$ cat src/rtl/modaddsub_pipe_pkg.sv
// Shared constants for the modular add/sub unit:
// modulus table, op encodings and modulus select codes.
package modaddsub_pipe_pkg;

  localparam int QW = 39;

  localparam logic [QW-1:0] Q0 = 39'h07_FFFE_C001;
  localparam logic [QW-1:0] Q1 = 39'h1F_FFFD_8001;
  localparam logic [QW-1:0] Q2 = 39'h7F_FFFF_C001;

  typedef enum logic [1:0] {
    OP_SUB  = 2'b00,
    OP_ADD  = 2'b01,
    OP_NEG  = 2'b10,
    OP_PASS = 2'b11
  } op_e;

  localparam logic [1:0] QSEL_Q0  = 2'd0;
  localparam logic [1:0] QSEL_Q1  = 2'd1;
  localparam logic [1:0] QSEL_Q2  = 2'd2;
  localparam logic [1:0] QSEL_RSV = 2'd3;

  // Reserved select yields Q=0, so every operand reads as out of range.
  function automatic logic [QW-1:0] q_of(input logic [1:0] qsel);
    logic [QW-1:0] q;
    q = '0;
    unique case (qsel)
      QSEL_Q0: q = Q0;
      QSEL_Q1: q = Q1;
      QSEL_Q2: q = Q2;
      default: q = '0;
    endcase
    return q;
  endfunction

endpackage

$ cat src/rtl/modaddsub_pipe_lane.sv
// One lane: stage-1 raw sums/differences and
// stage-2 modular correction registers.
module modaddsub_lane
  import modaddsub_pipe_pkg::*;
#(
  parameter int W = 39
) (
  input  logic         clk,
  input  logic         rst,
  input  logic         en1,
  input  logic         en2,
  input  op_e          op,
  input  logic [W-1:0] q,
  input  logic [W-1:0] a,
  input  logic [W-1:0] b,
  output logic [W-1:0] res,
  output logic         err
);

  logic [W:0]   sum;
  logic [W:0]   diff;
  logic [W-1:0] neg;
  logic         bad;

  op_e          op1;
  logic [W-1:0] q1;
  logic [W:0]   s1;
  logic [W:0]   d1;
  logic [W-1:0] n1;
  logic [W-1:0] a1;
  logic         bz1;
  logic         e1;

  logic [W:0]   fix;
  logic [W-1:0] r2;

  assign sum  = {1'b0, a} + {1'b0, b};
  assign diff = {1'b0, a} - {1'b0, b};
  assign neg  = q - b;
  assign bad  = (a >= q) | ((op != OP_PASS) & (b >= q));

  always_ff @(posedge clk) begin
    if (rst) begin
      op1 <= OP_SUB;
      q1  <= '0;
      s1  <= '0;
      d1  <= '0;
      n1  <= '0;
      a1  <= '0;
      bz1 <= 1'b0;
      e1  <= 1'b0;
    end else if (en1) begin
      op1 <= op;
      q1  <= q;
      s1  <= sum;
      d1  <= diff;
      n1  <= neg;
      a1  <= a;
      bz1 <= (b == '0);
      e1  <= bad;
    end
  end

  always_comb begin
    fix = s1 - {1'b0, q1};
    r2  = a1;
    unique case (1'b1)
      op1 == OP_ADD:
        r2 = (s1 >= {1'b0, q1}) ? fix[W-1:0] : s1[W-1:0];
      op1 == OP_SUB:
        r2 = d1[W] ? d1[W-1:0] + q1 : d1[W-1:0];
      op1 == OP_NEG:
        r2 = bz1 ? '0 : n1;
      default:
        r2 = a1;
    endcase
    if (e1) r2 = '0;
  end

  always_ff @(posedge clk) begin
    if (rst) begin
      res <= '0;
      err <= 1'b0;
    end else if (en2) begin
      res <= r2;
      err <= e1;
    end
  end

endmodule

$ cat src/rtl/modaddsub_pipe.sv
// Multi-lane two-stage modular add/sub/neg/pass unit
// with valid/ready handshake on both sides.
module modaddsub_pipe
  import modaddsub_pipe_pkg::*;
#(
  parameter int COE_WIDTH = 39,
  parameter int LANES     = 4
) (
  input  logic                       clk,
  input  logic                       rst,
  input  logic                       i_valid,
  output logic                       o_ready,
  input  logic [1:0]                 i_op,
  input  logic [1:0]                 i_qsel,
  input  logic [LANES*COE_WIDTH-1:0] i_a,
  input  logic [LANES*COE_WIDTH-1:0] i_b,
  output logic                       o_valid,
  input  logic                       i_ready,
  output logic [LANES*COE_WIDTH-1:0] o_res,
  output logic [LANES-1:0]           o_err
);

  logic                 v1;
  logic                 v2;
  logic                 ld1;
  logic                 ld2;
  logic                 en1;
  logic                 en2;
  logic [COE_WIDTH-1:0] q;
  op_e                  op;

  assign ld2     = !v2 | i_ready;
  assign ld1     = !v1 | ld2;
  assign o_ready = ld1;
  assign o_valid = v2;
  assign en1     = ld1 & i_valid;
  assign en2     = ld2 & v1;
  assign op      = op_e'(i_op);

  always_comb begin
    q         = '0;
    q[QW-1:0] = q_of(i_qsel);
  end

  always_ff @(posedge clk) begin
    if (rst) begin
      v1 <= 1'b0;
      v2 <= 1'b0;
    end else begin
      if (ld1) v1 <= i_valid;
      if (ld2) v2 <= v1;
    end
  end

  for (genvar k = 0; k < LANES; k++) begin : g_lane
    modaddsub_lane #(
      .W(COE_WIDTH)
    ) u_lane (
      .clk(clk),
      .rst(rst),
      .en1(en1),
      .en2(en2),
      .op (op),
      .q  (q),
      .a  (i_a[k*COE_WIDTH +: COE_WIDTH]),
      .b  (i_b[k*COE_WIDTH +: COE_WIDTH]),
      .res(o_res[k*COE_WIDTH +: COE_WIDTH]),
      .err(o_err[k])
    );
  end

endmodule

$ cat config.mk
export PLATFORM = asap7
export DESIGN_NAME = modaddsub_pipe
export DESIGN_NICKNAME = d
export VERILOG_FILES = /design/src/rtl/modaddsub_pipe_pkg.sv /design/src/rtl/modaddsub_pipe_lane.sv /design/src/rtl/modaddsub_pipe.sv
export SDC_FILE = /design/constraint.sdc
export NUM_CORES = 2
export LEC_CHECK = 0
export ABC_AREA = 1
export BUFFER_PORTS_ARGS = -buffer_cell BUFx4_ASAP7_75t_R
export CORE_AREA = 0.8 0.8 45.1 56.4
export CORNER = TC
export DETAILED_ROUTE_END_ITERATION = 8
export DIE_AREA = 0 0 45.9 57.2
export PLACE_DENSITY_LB_ADDON = 0.25
export SKIP_LAST_GASP = 1
export SLEW_MARGIN = 10
export SYNTH_ARGS = -nofsm -noshare
export SYNTH_HDL_FRONTEND = slang
export SYNTH_SLANG_ARGS = --single-unit
$ cat constraint.sdc
# times in ps, capacitances in fF
create_clock -name clk -period 780 [get_ports clk]
set_clock_uncertainty 20 [all_clocks]
set_input_delay 195 -clock clk [delete_from_list [all_inputs] [get_ports clk]]
set_output_delay 195 -clock clk [all_outputs]
set_load 3 [all_outputs]
==> key figures <==
STA
  • F_max: 1.46 GHz
  • Hold Fails Final Rpt: 0
  • Worst relative slew slack: 8.74%
  • Tmin final: 684 ps
  • Least-Margin Pin Slew: 292 ps
  • Endpoints failing setup: 0
  • Unrepaired setup endpoints after global routing: false
  • Final critical-path share of the clock period: 87.7%
  • Final hold slack: 32.6 ps
  • Final Max Slew Viols: 0
  • Setup TNS: 0 ps

Layout
  • Fin area: 1400 sq um
  • Final net count: 13.1k
  • Antenna cells: 0
  • Share of cells above drive strength 1: 25.3%
  • Fin util: 57.3%
  • Synthesis-to-finish area growth: 4.75%

Clock network
  • Num Clock Sinks: 804
  • CTS HTree Levels: 2
  • Clk Latency, worst-skew pair: 95 ps
  • Clock buffer depth: 3
  • Worst-path clk slew: 16 ps
  • Setup repair bufs after CTS: 0
  • Cts repair resizes: 0
  • TritonCTS buffer count: 48
  • Clock root cell: BUFx16f
  • CTS tree: built
  • Cts hold-fix bufs: 0

Pwr
  • Comb power frac: 47.4%
  • Clock power frac: 24.8%
  • Internal Power: 0.00313 W
  • Register share of total power: 27.9%
  • Largest vdd supply drop: 2.38 mV
  • PD cells: 3690 nW/um^2
  • P_sw: 0.00205 W
  • Leak: 1170 nW
  • Total power: 0.00518 W
  • Switching portion of total power: 39.5%

Drt
  • Routed length on M3: 20000 microns
  • DR WL/cell: 3.00 microns
  • Via count: 110k
  • Residual DRC: 0
  • Antenna-violating nets left: 0
  • First drt pass iteration count: 4
  • Wl on M2: 13000 microns
  • WL M4: 5270 microns
  • 1st-iter DRT viols: 1889
  • Vias per cell: 8.27
  • Post-Route WL: 39800 microns

Placement
  • Routability cong.: 0.647
  • I/O Buffers: 481
  • Placed cell area: 1370 sq um
  • HPWL Detailed: 32500 microns

Setup path
  • FF-to-FF path depth: 16
  • Reg-to-reg endpoint: g_lane[3].u_lane.res[0]
  • Worst path required time: 831 ps
  • Worst r2r src: g_lane[1].u_lane.q1[34]
  • R2r setup slk: 96 ps
  • Slowest-stage cell, CP: DFFHQNx3
  • Critical path class: reg -> reg
  • WP data arrival: 735 ps
  • Crit-path max cell delay: 96 ps
  • CP cell instances: BUFx3, NOR2x1, NAND2x1, INVx1, NAND2x1, OAI21x1, AOI21x1, INVx1, AOI21x1, INVx2, NAND2x2, INVx2, AO21x1, OAI21x1, NAND2x1, AOI21x1
  • CP endpoint kind: flip-flop
  • Critical path fanouts, max: 25
  • Crit start category: flip-flop

Floorplanning
  • Core Footprint: 2450 sq um
  • Die area: 2630 sq um
  • Num ports: 482
  • Number of placement rows: 205
  • Die Y: 57.2 microns
  • Die X: 45.9 microns
  • Starting Density: 54.7%

Worst hold path
  • Hold EP: g_lane[2].u_lane.a1[0]
  • Min-delay src: g_lane[2].u_lane.a1[0]
  • Hold path depth: 1
  • Hold WC Path Type: reg -> reg

Global route
  • Largest net degree at the start of global routing: 171
  • First-pass GRT wire length: 57400 microns
  • Vias in the first global route: 98.0k
  • Gr usage total: 17.6%
  • Overflow after GRT: 0

Synth
  • Cell variety after synth: 43
  • Async S/R FF share, synth: 0%
  • Synth Net Count: 13.0k
  • Post-synthesis sequential area ratio: 17.5%
  • Mapped Area: 1340 sq um
  • Gate count of the mapped netlist: 12.6k
  • Yosys warning total: 1
  • Post-synth top flop: DFFHQNx1
  • Syn avg cell area: 0.106 sq um
  • Synthesis-stage register bit count: 804

Outcome
  • Outcome: complete, no violations

Run
  • Max Cap Viol: 0
## placed cells by master, fill, tap and decap left out, types with 226 or more instances in the layout
cell / netlist / routed
OA21x2: 825 / 825
NAND2x1: 1126 / 1126
AND2x2: 714 / 714
DFFHQNx1: 804 / 801
AO21x1: 1425 / 1425
INVx1: 2029 / 2021
BUFx4: 7 / 480
AND3x1: 226 / 226
AOI21x1: 1340 / 1340
XOR2x2: 486 / 486
NOR2x1: 1165 / 1165
XNOR2x2: 248 / 248
OAI21x1: 856 / 856
## synth_stat cells, types with 30 or more instances
cell type / number / area, sq um
INVx1: 2029 / 88.7
AO21x1: 1425 / 125
AOI21x1: 1340 / 156
NOR2x1: 1165 / 102
NAND2x1: 1126 / 98.5
OAI21x1: 856 / 99.8
OA21x2: 825 / 84.2
DFFHQNx1: 804 / 234
AND2x2: 714 / 62.5
XOR2x2: 486 / 77.9
BUFx2: 479 / 34.9
XNOR2x2: 248 / 39.8
AND3x1: 226 / 19.8
OR3x1: 161 / 14.1
NAND3x1: 88 / 14.1
OA22x2: 81 / 11.8
OA211x2: 63 / 7.35
NOR3x1: 61 / 9.78
AO221x1: 53 / 7.73
OR2x2: 52 / 4.55
OR4x1: 45 / 4.59
AND4x1: 35 / 3.57
AOI211x1: 31 / 5.42
AOI221x1: 30 / 6.12
## worst max-delay path by stage
stage / cells past startpoint / slack [ps] / endpoint / startpoint
after global routing: 16 / 81 / g_lane[3].u_lane.res[30] / g_lane[1].u_lane.q1[34]
after floorplan: 16 / 207 / g_lane[3].u_lane.n1[36] / i_qsel[0]
after detailed placement: 14 / 79 / g_lane[0].u_lane.n1[36] / i_qsel[0]
after global placement: 13 / 83 / g_lane[0].u_lane.n1[28] / i_qsel[0]
final: 16 / 96 / g_lane[3].u_lane.res[0] / g_lane[1].u_lane.q1[34]
after CTS: 16 / 109 / g_lane[3].u_lane.res[30] / g_lane[1].u_lane.q1[34]
## flip-flops by register name, summed over array words and instances (netlist names)
register / cells
g_lane.u_lane.res: 156
g_lane.u_lane.op1: 2
g_lane.u_lane.q1: 4
o_valid: 1
g_lane.u_lane.s1: 157
g_lane.u_lane.bz1: 4
g_lane.u_lane.err: 4
v1: 1
g_lane.u_lane.a1: 156
g_lane.u_lane.e1: 4
g_lane.u_lane.d1: 159
g_lane.u_lane.n1: 156
## logic make-up after synthesis
logic type | count (synthesis) | share of synthesized area, %
AO/OA/AOI/OAI | 4731 | 37.8
buffers and inverters | 2606 | 10.1
flip-flops | 804 | 17.5
AND/OR/NAND/NOR | 3734 | 25.5
XOR/XNOR | 734 | 8.78
adder cells (fa/ha/maj) | 34 | 0.365
## metrics by stage
stage / setup slack [ps] / cells
finish: 95.7 / 13279
global route: 81.2 / 13279
CTS: 109 / 13275
detailed placement: 78.6 / 13187
global placement: 83.5 / 13187
floorplan: 207 / 12643
## routing by layer
metal  GRT usage (%)  share of wire, %
M6                 0             0.075
M3              37.8                50
M2              38.4                33
M5              4.32               3.9
M4              4.58                13
M7                 0                 0
## layout make-up
cell class	count	area (sq um)
Tap cell	513	15.0
Clock inverter	16	2.83
Sequential cell	804	235
Multi-Input combinational cell	9233	971
Fill cell	13475	1050
Timing Repair Buffer	605	64.9
Inverter	2036	89.5
Clock buffer	72	26.9
## critical path, delay by kind of cell, from the launching register on
kind | cells | cell delay, ps
buffers and inverters | 5 | 191
AND/OR/NAND/NOR | 5 | 185
AO/OA/AOI/OAI | 6 | 149
flip-flops | 1 | 96
## power groups by stage
stage	registers (W)	logic, W	clock network (W)
global placement	0.00148	0.00239	0
CTS	0.00144	0.00242	0.00128
finish	0.00144	0.00245	0.00128
detailed placement	0.00148	0.00242	0
floorplan	0.00146	0.00209	0
global route	0.00144	0.00254	0.00132
Power figures use the tool's default switching activity.
